## src/rtl/instruction_encoder.sv

```systemverilog
// Encodes operation/operand requests into 32-bit Lapido instruction words and
// queues them in a DEPTH-entry circular FIFO for the control unit.
module instruction_encoder #(
    parameter int DEPTH = 4
) (
    input  logic                     clock,
    input  logic                     reset,
    input  logic                     in_valid,
    output logic                     in_ready,
    input  logic [2:0]               kind,
    input  logic [4:0]               alu_func,
    input  logic [3:0]               rd,
    input  logic [3:0]               ra,
    input  logic [3:0]               rb,
    input  logic [15:0]              imm,
    output logic                     out_valid,
    input  logic                     out_ready,
    output logic [31:0]              out_instr,
    output logic [$clog2(DEPTH):0]   level,
    output logic                     err,
    output logic [7:0]               err_count
);

    localparam int PTR_W = $clog2(DEPTH);
    localparam int LVL_W = PTR_W + 1;

    // Handshake: a request moves when in_valid && in_ready, an instruction
    // moves when out_valid && out_ready; both may happen in the same cycle.

    logic [31:0]      mem_q [DEPTH];
    logic [31:0]      mem_d [DEPTH];
    logic [PTR_W-1:0] wr_ptr_q, wr_ptr_d;
    logic [PTR_W-1:0] rd_ptr_q, rd_ptr_d;
    logic [LVL_W-1:0] level_q, level_d;
    logic             err_q, err_d;
    logic [7:0]       err_count_q, err_count_d;

    logic [31:0] enc_word;
    logic        enc_legal;
    logic        accept;
    logic        push;
    logic        pop;

    function automatic logic alu_func_legal(input logic [4:0] f);
        case (f)
            5'b00000, 5'b00001, 5'b00011, 5'b00100,
            5'b00101, 5'b00110, 5'b01000, 5'b01001: alu_func_legal = 1'b1;
            default:                                alu_func_legal = f[4];
        endcase
    endfunction

    always_comb begin
        enc_word  = 32'h0;
        enc_legal = 1'b1;
        case (kind)
            3'd0: begin
                enc_word  = {3'b001, alu_func, rd, ra, rb, 12'h000};
                enc_legal = alu_func_legal(alu_func);
            end
            3'd1:    enc_word = {3'b100, 5'b00000, rd, ra, imm};
            3'd2:    enc_word = {3'b100, 5'b00001, rd, ra, imm};
            3'd3:    enc_word = {3'b010, 5'b00010, rd, 4'h0, imm};
            3'd4:    enc_word = 32'h0;
            3'd5:    enc_word = {3'b101, 5'b00100, ra, rb, imm};
            default: enc_legal = 1'b0;
        endcase
    end

    // in_ready ignores out_ready, so a full FIFO refuses requests even while popping.
    assign in_ready  = (level_q != LVL_W'(DEPTH));
    assign out_valid = (level_q != '0);
    assign out_instr = out_valid ? mem_q[rd_ptr_q] : 32'h0;
    assign level     = level_q;
    assign err       = err_q;
    assign err_count = err_count_q;

    assign accept = in_valid && in_ready;
    assign push   = accept && enc_legal;
    assign pop    = out_valid && out_ready;

    always_comb begin
        mem_d = mem_q;
        if (push) begin
            mem_d[wr_ptr_q] = enc_word;
        end
        wr_ptr_d    = push ? wr_ptr_q + PTR_W'(1) : wr_ptr_q;
        rd_ptr_d    = pop ? rd_ptr_q + PTR_W'(1) : rd_ptr_q;
        level_d     = level_q + LVL_W'(push) - LVL_W'(pop);
        err_d       = accept && !enc_legal;
        err_count_d = err_count_q;
        if (accept && !enc_legal && err_count_q != 8'hFF) begin
            err_count_d = err_count_q + 8'd1;
        end
    end

    always_ff @(posedge clock or posedge reset) begin
        if (reset) begin
            for (int i = 0; i < DEPTH; i++) begin
                mem_q[i] <= 32'h0;
            end
            wr_ptr_q    <= '0;
            rd_ptr_q    <= '0;
            level_q     <= '0;
            err_q       <= 1'b0;
            err_count_q <= 8'h0;
        end else begin
            mem_q       <= mem_d;
            wr_ptr_q    <= wr_ptr_d;
            rd_ptr_q    <= rd_ptr_d;
            level_q     <= level_d;
            err_q       <= err_d;
            err_count_q <= err_count_d;
        end
    end

endmodule

```

## config.mk

```make
export PLATFORM = asap7
export DESIGN_NAME = instruction_encoder
export DESIGN_NICKNAME = d
export VERILOG_FILES = /design/src/rtl/instruction_encoder.sv
export SDC_FILE = /design/constraint.sdc
export NUM_CORES = 1
export LEC_CHECK = 0
export ABC_AREA = 1
export BUFFER_PORTS_ARGS = -buffer_cell BUFx4_ASAP7_75t_R
export CAP_MARGIN = 20
export CORE_UTILIZATION = 50
export CORNER = WC
export CTS_CLUSTER_DIAMETER = 30
export CTS_CLUSTER_SIZE = 8
export DETAILED_ROUTE_END_ITERATION = 7
export HOLD_SLACK_MARGIN = 15.0
export PLACE_DENSITY = 0.71
export SYNTH_ARGS = -nofsm -noshare
export SYNTH_HDL_FRONTEND = slang
export SYNTH_SLANG_ARGS = --single-unit
```

## constraint.sdc

```tcl
# times in ps, capacitances in fF
create_clock -name clock -period 875 [get_ports clock]
set_clock_uncertainty 20 [all_clocks]
set_input_delay 0 -clock clock [delete_from_list [all_inputs] [get_ports clock]]
set_output_delay 0 -clock clock [all_outputs]
set_load 2 [all_outputs]
```

* Word-level counts from Yosys, hierarchy flattened *
Cells that the tools add are included.

storage, ports and cells
  output and inout port bits = 46
  word-level logic and storage cells = 55
  bits of input ports = 40
  flip-flop bits (word level) = 144

operators by class
  eq/ne operators = 14
  bitwise gates (word level) = 2
  magnitude comparators = 3
  add/sub/neg operators = 5
  multiplexer cells = 10
  reductions and logical operators = 12

operators by type and width
  operator                                                                       number
  32-bit one-hot mux with 5 select lines                                         1
  128-bit bitwise mux                                                            1
  32-bit 2-to-1 mux                                                              4
  32-bit binary-select mux with 2-bit select                                     1
  32-bit demux with 2-bit select                                                 1
  5-bit by 3-bit equality test with 1-bit output (second input constant)         3
  5-bit by 4-bit equality test with 1-bit output (second input constant)         2
  8-bit by 1-bit adder with 8-bit output (second input constant)                 1
  8-bit != test (second input constant)                                          1
  8-bit OR reduction                                                             1
  3-bit by 2-bit equality test with 1-bit output (second input constant)         2
  3-bit equality test (second input constant)                                    2
  3-bit >= comparator (second input constant)                                    2
  1-bit logical AND                                                              6
  2-bit NOT with 3-bit output                                                    2
  5-bit by 1-bit equality test with 1-bit output (second input constant)         1
  5-bit by 2-bit equality test with 1-bit output (second input constant)         1
  5-bit zero test                                                                1
  5-bit OR reduction                                                             1
  2-bit by 1-bit adder with 2-bit output (second input constant)                 2
  3-bit by 1-bit adder with 3-bit output                                         1
  3-bit by 1-bit equality test with 1-bit output (second input constant)         1
  3-bit zero test                                                                1
  3-bit by 1-bit less-than comparator with 1-bit output (second input constant)  1
  other kinds (6)                                                                6

* Logic depth before layout (Yosys ltp) *
Gate-level depths: netlist of the first run.

  word-level depth = 7
  mapped depth = 11
  depth with buffers taken out = 10

* Least setup slack after synthesis of the first run *
OpenSTA, ideal clock, no wires.

  path kind = register to register
  start = register level_q[1], in the netlist level[1]
  end = register level_q[2], in the netlist level[2]
  library setup time = 34.4 ps
  period minus slack after synthesis = 558.5 ps
  slack = 316.5 ps
  arrival = 504.1 ps
  cell stages (with the launch flop) = 11
  required time = 820.6 ps
  buffers on the path = 0
  path through = DFFASRHQNx1 NAND2x1 NOR2x1 INVx1 AND2x2 INVx1 AOI21x1 OA21x2 FAx1 XOR2x2 XOR2x2

between the ends
  elaborated cells between the ends (all ways) = 7

RTL lines
  what                                         line  text
  from (decl)                                  34    logic [LVL_W-1:0] level_q, level_d;
  from (signal assigned)                       110   level_q <= level_d;
  3-bit nonzero test                           71    assign out_valid = (level_q != '0);
  net out_valid                                16    output logic out_valid,
  1-bit logical AND                            79    assign pop = out_valid && out_ready;
  3-bit by 1-bit subtractor with 3-bit output  88    level_d = level_q + LVL_W'(push) - LVL_W'(pop);
  net level_d[2]                               34

The timed path passes the listed nets, and every way through them passes these cells.
A chain may end at the register's enable or synchronous reset.

* Worst setup path after layout of the first run *
  start = register level_q[0], in the netlist level[0]
  end = register mem_q[42] in the netlist's numbering

between the ends
  cells in the longest elaborated chain, start to end = 3

RTL lines
  what                  line  text
  3-bit != test         70    assign in_ready = (level_q != LVL_W'(DEPTH));
  1-bit logical AND     77    assign accept = in_valid && in_ready;
  1-bit logical AND     78    assign push = accept && enc_legal;
  to (signal assigned)  107   mem_q <= mem_d;
  to (decl)             30    logic [31:0] mem_q [DEPTH];

No other way between the ends.

==> results of run 1 <==
[worst min-delay path, cell delays in order]
cell	delay [ps]
BUFx2	19
BUFx4	36
AND2x4	29
AOI21x1	12
AOI21x1	22
OAI21x1	28
NAND3x1	30
NAND2x1	13
[metrics by stage]
step | utilization | worst slack [ps] | std cells
after floorplan | - | 167.6 | 1043
after CTS | 0.6412 | 233.6 | 1407
final | 0.6433 | 218.4 | 1414
after detailed placement | 0.5676 | 254.0 | 1195
after global placement | 0.5676 | 266.7 | 1195
after global routing | 0.6433 | 202.8 | 1414
[cells in the final DEF, fill, tap and decap left out, drive strengths merged, types with 3 or more instances in the layout]
master,count
BUF,306
OAI21,245
INV,162
DFFASRHQN,144
TIEHI,144
AO21,132
NAND2,58
AOI21,36
NAND3,14
XOR2,13
NOR2,12
AND2,7
AOI22,4
OA211,4
AO22,4
AND3,3
OA21,3
NOR3,3
[worst max path at each step]
stage / to / slack [ps] / cells after the start / start
after floorplan: err / 168 / 1 / reset
after global placement: mem_q[42] / 267 / 8 / kind[2]
after detailed placement: mem_q[39] / 254 / 8 / kind[2]
after CTS: mem_q[35] / 234 / 8 / level[0]
after global routing: mem_q[35] / 203 / 8 / level[0]
final: mem_q[42] / 218 / 8 / level[0]
[power groups by stage]
| stage | clock network [uW] | logic (uW) | registers (uW) |
|---|---|---|---|
| 2_1_floorplan | 0 | 390 | 264 |
| 3_3_place_gp | 0 | 487 | 271 |
| 3_5_place_dp | 0 | 490 | 272 |
| 4_1_cts | 141 | 511 | 269 |
| 5_1_grt | 147 | 537 | 273 |
| 6_report | 140 | 510 | 269 |
[cells by family after synthesis]
logic type / after synthesis
AOI/OAI and AO/OA: 428
xor gates and xnor gates: 13
adders and majority gates: 1
buffers and inverters: 214
DFF: 144
other: 1
and+or+nand+nor: 99
[per-layer routing]
| layer | track usage | part of all wire | vias up |
|---|---|---|---|
| M5 | 0.02228 | 0.017 | 0 |
| M6 | 0 | 0 | 0 |
| M7 | 0 | 0 | - |
| M3 | 0.2290 | 0.51 | 636 |
| M4 | 0.03104 | 0.12 | 52 |
| M2 | 0.2662 | 0.36 | 5317 |
| M1 | - | - | 3576 |
[sequential cells by signal, indices dropped and copies added, names as in the netlist]
| register | count |
|---|---|
| level | 3 |
| err_count | 8 |
| mem_q | 128 |
| err | 1 |
| wr_ptr_q | 2 |
| rd_ptr_q | 2 |
[cell type report]
| cell class | instances | area [sq um] |
|---|---|---|
| flip-flops and latches | 144 | 54.59 |
| well taps | 116 | 3.383 |
| tie cells | 144 | 6.299 |
| repair buffers | 288 | 23.84 |
| clock inverters | 14 | 1.531 |
| fillers | 1296 | 88.69 |
| multi-input cells | 541 | 59.91 |
| inverters | 149 | 6.838 |
| clock buffers | 18 | 3.543 |
[repair_timing]
item                       4_1_cts  5_1_grt
setup endpoints to repair        0        0
hold endpoints to repair       205       12
hold buffers                   180        7
==> results by group, run 1 <==
Run status
  • Outcome: completed

Drt
  • Post-route ant nets: 0
  • Vias post-DR: roughly 9,600
  • Vias per cell: ~6.8
  • DR WL M4: 347 um
  • Drt total wl: 2908 um
  • DRC Markers: 0
  • Wire per inst: 2.057 um
  • M2 wire length: 1034 um
  • Pre-Repair DR Iteration Count: 4
  • DR WL M3: roughly 1500 um
  • DR iter-0 viols: ~180

Final layout
  • # diodes: 0
  • Nets: between 1,000 and 1,500
  • Layout overhead on the synthesized area: 26.23%
  • Fraction of layout cells with a size suffix above 1: 0.2920
  • Post-route cell area: about 160 sq um

Setup path
  • CP delay by family, top: simple AND/OR/NAND/NOR gates
  • Path depth of the worst reg2reg path: 8
  • Critical path capture point type: register
  • R2R Path Start: level[0]
  • Worst path buffer plus inverter count: 3
  • Crit start category: register
  • CP peak stage delay: roughly 130 ps
  • R2R setup slack: ~220 ps
  • Slowest CP cell: INVx2
  • Worst-path cell chain: INVx3 > OR3x1 > AND2x4 > NAND2x2 > NOR2x1 > INVx2 > OAI21x1 > BUFx2
  • Crit path DAT: 752 ps
  • Crit Path Category: reg -> reg
  • CP required: 970 ps
  • CP max FO: 22
  • Worst R2R End: mem_q[42]

Power and ir drop
  • Internal: between 500 and 600 uW
  • Sequential share of power: 0.293
  • Power Density: between 5000 and 6000 nW/um^2
  • Clock Power Share: 0.153
  • Switching power: ~400 uW
  • Total power: a little over 900 uW
  • Max VDD drop: 0.002161 V
  • Sw Share: 0.4316
  • Static leakage: about 1.6 uW
  • Logic pwr share: 0.555

Worst hold path
  • Hold Path Depth: 8
  • Type of the most critical hold path: in -> reg
  • Hold EP: level[0]
  • Min-delay src: kind[2]

Synthesis
  • Cell taking the most area after synthesis: DFFASRHQNx1
  • Cell area after synthesis: between 100 and 150 sq um
  • Asr flop ratio synth: 1.000
  • Post-synthesis sequential area ratio: 0.4308
  • Number of synthesized register bits: between 100 and 150
  • Number of distinct library cells after synthesis: 33
  • Largest family of logic cells by synthesized area: compound AO/OA/AOI/OAI gates
  • XOR/XNOR share of the synthesized area: 0.01657
  • Simple-Gate Fraction of Synth Area: 0.08999
  • Cell with the most instances after synthesis: OAI21x1
  • Commonest cells post-synth: OAI21x1, DFFASRHQNx1, INVx1
  • Adder-cell share of the synthesized area: 0.001611
  • Synthesized netlist cell count: 900
  • Synth area leaders: DFFASRHQNx1, OAI21x1, AO21x1, INVx1, AOI21x1
  • Ys Warns: 1
  • Mean area per synthesized cell: about 0.14 sq um
  • Top cell type's share of synthesized area: 0.4308
  • Synth Flop Type: DFFASRHQNx1
  • Complex-gate fraction of the synthesized area: 0.3647

Floorplanning
  • Initial core utilization: 0.5096
  • Die Span Y: 17.92 um
  • Row cnt: 58
  • DIE AREA: 321.1 sq um
  • Die X: roughly 18 um
  • Total I/O pin count: 86
  • Core area: 248.6 sq um

Global routing
  • First-pass GRT wire length: 4609 um
  • Overall Global Routing Usage: 0.1121
  • Vias in the first global route: 8,933
  • Grt ovf: 0
  • Largest net degree at the start of global routing: 81

STA
  • Hold WS: 18.52 ps
  • Fin. max-slew vios: 0
  • Slew HR: 0.1128
  • Final setup fails: 0
  • Tcrit/Tclk final: 0.7504
  • Final hold viol count: 0
  • Tmin final: roughly 660 ps
  • Unrepaired setup endpoints after global routing: no
  • Post-Route Setup TNS: 0 ps
  • FMAX: 1523 MHz
  • Worst Tran Pin Value: 283.9 ps

Placement
  • PortBufs: 85
  • Dpl cell area: 141.1 sq um
  • DP HPWL: about 1700 um
  • RePlAce Congestion: between 0.5 and 0.6

Clock tree
  • CTS Buf Count: 17
  • Clk sinks: approximately 140
  • CTS root buffer: BUFx4
  • Worst-skew pair later-pin latency: 129 ps
  • Htree depth: 4
  • Post-CTS setup buffer count: 0
  • Max Buffers Root-to-Sink: 2
  • Clock transition at path regs: roughly 26 ps
  • CTS tree: built

Run
  • Max-cap violations: 0
No activity file was read; power rests on OpenSTA's default activity.
==> run 2, diff against run 1 <==
==> constraint.sdc (replaced) <==
# times in ps, capacitances in fF
create_clock -name clock -period 620 [get_ports clock]
set_clock_uncertainty 20 [all_clocks]
set_input_delay 0 -clock clock [delete_from_list [all_inputs] [get_ports clock]]
set_output_delay 0 -clock clock [all_outputs]
set_load 2 [all_outputs]
==> run 2 against run 1 <==
Net effect: count of clock-buffer cells in the layout is 7 higher; worst hold slack got worse by 0.85 ps; worst setup slack got worse by 200 ps; final cell count down 0.21%; sequential share of layout area is essentially flat; register-to-register slack got worse by 200 ps; utilization about the same; critical path type unchanged; largest cell class unchanged.
==> results by group, run 2 (same netlist as run 1, synthesis figures left out) <==
Power and ir drop
  • Max VDD drop: 0.004440 V (+110%)
  • Power Density: 8171 nW/um^2 (+42%)
  • Total power: 1307 uW (+42%)
  • Static leakage: 1.591 uW (+0.62%)

Clock tree
  • Max Buffers Root-to-Sink: 2 (unchanged)
  • Clock transition at path regs: 23 ps (-3 ps)
  • CTS Buf Count: 17 (unchanged)
  • CTS root buffer: BUFx4
  • Clk sinks: 144 (unchanged)
  • Worst-skew pair later-pin latency: 124 ps (-5 ps)
  • CTS tree: built
  • Htree depth: 4 (unchanged)

STA
  • FMAX: 1663 MHz (+9.2%)
  • Unrepaired setup endpoints after global routing: no
  • Fin. max-slew vios: 0 (unchanged)
  • Worst Tran Pin Value: 264.1 ps (-19.81 ps)
  • Post-Route Setup TNS: 0 ps (unchanged)
  • Tmin final: 601.5 ps (-55.10 ps)
  • Tcrit/Tclk final: 0.9701 (+0.2197)
  • Final setup fails: 0 (unchanged)
  • Slew HR: 0.1747 (+0.06191)
  • Final hold viol count: 0 (unchanged)

Drt
  • Pre-Repair DR Iteration Count: 4 (unchanged)
  • Post-route ant nets: 0 (unchanged)
  • DRC Markers: 0 (unchanged)
  • Wire per inst: 2.018 um (-1.9%)
  • Vias post-DR: 9,537 (-0.46%)
  • Vias per cell: 6.759 (-0.25%)
  • DR iter-0 viols: 176 (+0.57%)
  • Drt total wl: 2847 um (-2.1%)

Placement
  • DP HPWL: 1629 um (-5.0%)
  • PortBufs: 85 (unchanged)
  • Placed Cells: 1,196 (+0.084%)
  • RePlAce Congestion: 0.5364 (unchanged)
  • Dpl cell area: 141.4 sq um (+0.17%)

Setup path
  • CP required: 690 ps (-280 ps)
  • Worst-path cell chain: INVx3 > OR3x1 > AND2x4 > BUFx2 > NAND2x2 > BUFx4 > OAI21x1 > OAI21x1 > BUFx2
  • Crit start category: register
  • Crit Path Category: reg -> reg
  • CP delay by family, top: buffers and inverters
  • CP peak stage delay: 121 ps (-9 ps)
  • Critical path capture point type: register
  • Worst path buffer plus inverter count: 4 (+1)
  • Crit path DAT: 672 ps (-80 ps)
  • CP max FO: 44 (+100%)
  • Slowest CP cell: BUFx4

Final layout
  • Nets: 1,323 (-0.23%)
  • Post-Layout Cell Count: 1,411 (-0.21%)
  • Layout overhead on the synthesized area: 26.21% (about the same)
  • Biggest register: mem_q
  • Leading cell type in the layout, fill and taps excluded: OAI21x1
  • Most frequent cells in the layout: OAI21x1, BUFx2, DFFASRHQNx1, TIEHIx1, INVx1
  • Max reg flops: 128 (unchanged)
  • Post-route cell area: 159.9 sq um (about the same)
  • Fraction of layout cells with a size suffix above 1: 0.2903 (-0.001640)
  • # diodes: 0 (unchanged)

Global routing
  • First-pass GRT wire length: 4542 um (-1.5%)
  • Grt ovf: 0 (unchanged)
  • Vias in the first global route: 8,974 (+0.46%)
  • Overall Global Routing Usage: 0.1110 (-0.001051)
  • Largest net degree at the start of global routing: 74 (-8.6%)

Floorplanning
  • Total I/O pin count: 86 (unchanged)
  • Die X: 17.92 um (unchanged)
  • DIE AREA: 321.1 sq um (unchanged)
  • Initial core utilization: 0.5096 (unchanged)
  • Die Span Y: 17.92 um (unchanged)
  • Row cnt: 58 (unchanged)
  • Core area: 248.6 sq um (unchanged)

Run status
  • Outcome: completed

Worst hold path
  • Type of the most critical hold path: in -> reg

Run
  • Max-cap violations: 0 (unchanged)
==> run 2: cell types whose count changed in the layout (fill, tap and decap cells not counted), sizes merged <==
cell	previous run	this run
CKINVDC	1	0
INV	162	156
BUF	306	310
==> run 2: layout make-up <==
cell class / instances / area, sq um
fillers: 1351 / 88.70
multi-input cells: 541 / 59.91
flip-flops and latches: 144 / 54.59
repair buffers: 285 / 23.77
inverters: 149 / 6.867
tie cells: 144 / 6.299
clock buffers: 25 / 4.520
well taps: 116 / 3.383
clock inverters: 7 / 0.5832
==> run 2: metal layers <==
metal	track usage	vias up	routed length, um
M1	-	3570	-
M7	0	-	0
M2	0.2434	5351	949
M3	0.2448	550	1545
M6	0	0	0
M5	0.02102	0	49
M4	0.02958	66	302
==> run 2: worst reg2reg max path: stages, from the launching register on <==
cell and delay (ps):
DFFASRHQNx1 113, INVx3 27, OR3x1 54, AND2x4 34, BUFx2 49, NAND2x2 41, BUFx4 121, OAI21x1 55
OAI21x1 18, BUFx2 35
==> run 2: report_power, final <==
group          switching [uW]  total [uW]  internal (uW)
sequential               58.4         377            318
combinational             407         726            318
clock                    83.9         204            120
==> run 2: worst paths after layout <==
kind,from,endpoint,slack (ps),cells after the start
hold / removal,imm[4],mem_q[36],18,7
setup reg to reg,level[0],mem_q[39],19,9
hold reg to reg,mem_q[63],mem_q[63],61,1
max in group asynchronous,reset,mem_q[89],469,7
setup / recovery,level[0],mem_q[39],19,9
min in group asynchronous,reset,mem_q[113],37,7
==> run 2: timing repair <==
| action | in CTS | in global routing |
|---|---|---|
| endpoints found under the setup margin | 0 | 14 |
| setup buffers | 0 | 0 |
| hold buffers | 183 | 0 |
| endpoints found under the hold margin | 214 | 0 |
==> run 2: stage by stage <==
stage          setup WS, ps    util  hold WS (ps)
3_3_place_gp          86.25  0.5686         43.51
2_1_floorplan         61.52       -         2.249
3_5_place_dp          80.17  0.5686         44.12
5_1_grt               4.812  0.6432         16.67
6_report              18.53  0.6432         17.66
4_1_cts               6.541  0.6432         15.19
==> run 3, diff against run 2 <==
--- a/config.mk
+++ b/config.mk
@@ -10,6 +10,7 @@
 export CAP_MARGIN = 20
 export CORE_UTILIZATION = 50
 export CORNER = WC
+export CTS_BUF_LIST = BUFx4_ASAP7_75t_R BUFx8_ASAP7_75t_R BUFx16f_ASAP7_75t_R
 export CTS_CLUSTER_DIAMETER = 30
 export CTS_CLUSTER_SIZE = 8
 export DETAILED_ROUTE_END_ITERATION = 7
@@ -18,3 +19,4 @@
 export SYNTH_ARGS = -nofsm -noshare
 export SYNTH_HDL_FRONTEND = slang
 export SYNTH_SLANG_ARGS = --single-unit
+export TNS_END_PERCENT = 100
==> run 3 against run 2 <==
Net effect: maximum frequency grew 0.95%; total power grew 5.5%; die area is the same; first-iteration DRC count shrank 22%; via count grew 3.7%; clock power grew 31%; design area grew 4.0%; sequential cell count is the same; count of clock-buffer cells in the layout shrank 2; utilization grew 2.6 points; register-to-register slack gained 41 ps; critical endpoint is now mem_q[22]; highest routed layer unchanged.
==> results by group, run 3 (same netlist as run 1, synthesis figures left out) <==
Run status
  • Outcome: completed

Drt
  • DR iter-0 viols: 137 (-22%)
  • Vias post-DR: 9,889 (+3.7%)
  • DRC Markers: 0 (unchanged)
  • Vias per cell: 6.704 (-0.81%)
  • Wire per inst: 2.014 um (-0.21%)
  • Post-route ant nets: 0 (unchanged)
  • Drt total wl: 2970 um (+4.3%)
  • Pre-Repair DR Iteration Count: 4 (unchanged)

Floorplanning
  • Die Span Y: 17.92 um (unchanged)
  • Core area: 248.6 sq um (unchanged)
  • Initial core utilization: 0.5096 (unchanged)
  • Total I/O pin count: 86 (unchanged)
  • DIE AREA: 321.1 sq um (unchanged)
  • Die X: 17.92 um (unchanged)
  • Row cnt: 58 (unchanged)

Final layout
  • Post-Layout Cell Count: 1,475 (+4.5%)
  • Biggest register: mem_q
  • Leading cell type in the layout, fill and taps excluded: BUFx2
  • Fraction of layout cells with a size suffix above 1: 0.3238 (+0.03342)
  • Layout overhead on the synthesized area: 31.27%
  • Nets: 1,387 (+4.8%)
  • # diodes: 0 (unchanged)
  • Most frequent cells in the layout: BUFx2, OAI21x1, DFFASRHQNx1, TIEHIx1, INVx1
  • Max reg flops: 128 (unchanged)

Clock tree
  • CTS tree: built
  • CTS Buf Count: 17 (unchanged)
  • Worst-skew pair later-pin latency: 158 ps (+34 ps)
  • Post-CTS setup buffer count: 0 (unchanged)
  • CTS root buffer: BUFx4
  • Clock transition at path regs: 21 ps (-2 ps)
  • Max Buffers Root-to-Sink: 2 (unchanged)
  • Htree depth: 4 (unchanged)
  • Clk sinks: 144 (unchanged)

Placement
  • DP HPWL: 1629 um (unchanged)
  • PortBufs: 85 (unchanged)
  • RePlAce Congestion: 0.5364 (unchanged)
  • Placed Cells: 1,196 (unchanged)

Global routing
  • First-pass GRT wire length: 4693 um (+3.3%)
  • Vias in the first global route: 9,211 (+2.6%)
  • Overall Global Routing Usage: 0.1150 (+0.003927)
  • Largest net degree at the start of global routing: 74 (unchanged)
  • Grt ovf: 0 (unchanged)

Worst hold path
  • Hold Path Depth: 8 (+1)
  • Min-delay src: out_ready
  • Hold EP: rd_ptr_q[0]
  • Type of the most critical hold path: in -> reg

Setup path
  • Crit start category: input pin
  • Crit path DAT: 681 ps (+9 ps)
  • R2R setup slack: 59 ps (+41 ps)
  • CP required: 705 ps (+15 ps)
  • Critical path capture point type: register
  • Crit Path Category: in -> reg
  • R2R Path Start: level[1]
  • Path depth of the worst reg2reg path: 8 (-1)
  • Worst R2R End: mem_q[47]
  • CP max FO: 14 (-68%)

STA
  • Tmin final: 595.8 ps (-5.656 ps)
  • Post-Route Setup TNS: 0 ps (unchanged)
  • Unrepaired setup endpoints after global routing: no
  • Fin. max-slew vios: 0 (unchanged)
  • Final hold viol count: 0 (unchanged)
  • Tcrit/Tclk final: 0.9610 (-0.009123)
  • Slew HR: 0.1731 (-0.001561)
  • Hold WS: 24.85 ps (+7.190 ps)
  • FMAX: 1678 MHz (+0.95%)
  • Final setup fails: 0 (unchanged)
  • Worst Tran Pin Value: 264.6 ps (+0.4997 ps)

Run
  • Max-cap violations: 0 (unchanged)

Power and ir drop
  • Power Density: 8288 nW/um^2 (+1.4%)
  • Max VDD drop: 0.004586 V (+3.3%)
  • Static leakage: 1.697 uW (+6.7%)
-- run 3: cell count changes in the layout (fill, tap and decap cells not counted) --
| cell | previous run | this run |
|---|---|---|
| BUFx10 | 18 | 0 |
| BUFx16f | 0 | 16 |
| BUFx2 | 191 | 251 |
| BUFx4 | 87 | 90 |
| BUFx6f | 1 | 2 |
| INVx2 | 6 | 8 |
-- run 3: worst max-delay path by stage --
stage,startpoint,to,depth (start not counted)
after floorplan,level[1],level[2],10
after global placement,level[1],level[2],10
after detailed placement,level[0],mem_q[41],7
after CTS,level[1],out_instr[19],5
after global routing,level[1],out_instr[19],5
final,alu_func[3],mem_q[22],20
-- run 3: power by group --
part           internal (uW)  total (uW)  switching, uW  leakage, uW
clock                    172         267           94.6        0.140
combinational            323         735            411         1.26
sequential               318         377           58.5        0.299
total                    813        1380            564         1.70
-- run 3: cell type report --
type | instances | area (sq um)
clock buffers | 23 | 6.065
clock inverters | 9 | 0.6998
fillers | 1252 | 82.30
inverters | 149 | 6.867
multi-input cells | 541 | 59.91
flip-flops and latches | 144 | 54.59
well taps | 116 | 3.383
tie cells | 144 | 6.299
repair buffers | 349 | 28.50
-- run 3: layer usage --
layer | wire length, um | GRT usage
M2 | 967 | 0.2541
M3 | 1609 | 0.2543
M4 | 328 | 0.02581
M5 | 66 | 0.02341
M6 | 0 | 0
M7 | 0 | 0
-- run 3: critical path, stage by stage --
cell	delay (ps)
BUFx2	26
BUFx2	29
BUFx2	27
BUFx4	38
BUFx2	29
BUFx2	35
AOI21x1	19
BUFx2	31
OAI21x1	14
BUFx2	31
OAI21x1	40
BUFx2	43
BUFx2	46
NAND2x2	31
NOR2x2	55
BUFx5	81
NAND2x2	19
BUFx2	33
OAI21x1	11
BUFx2	30
-- run 3: what timing repair did --
action | in CTS | in global routing
hold buffers | 247 | 0
endpoints found under the hold margin | 288 | 0
endpoints found under the setup margin | 0 | 10
-- run 3: stage by stage --
stage,setup slack [ps],power (uW),area (sq um),utilization
6_report,24.19,1378,166.3,0.6690
5_1_grt,0.2792,1431,166.3,0.6690
4_1_cts,24.35,1380,166.3,0.6689
3_5_place_dp,80.17,1075,141.4,0.5686
3_3_place_gp,86.25,1069,141.4,0.5686
2_1_floorplan,61.52,921.8,133.0,-
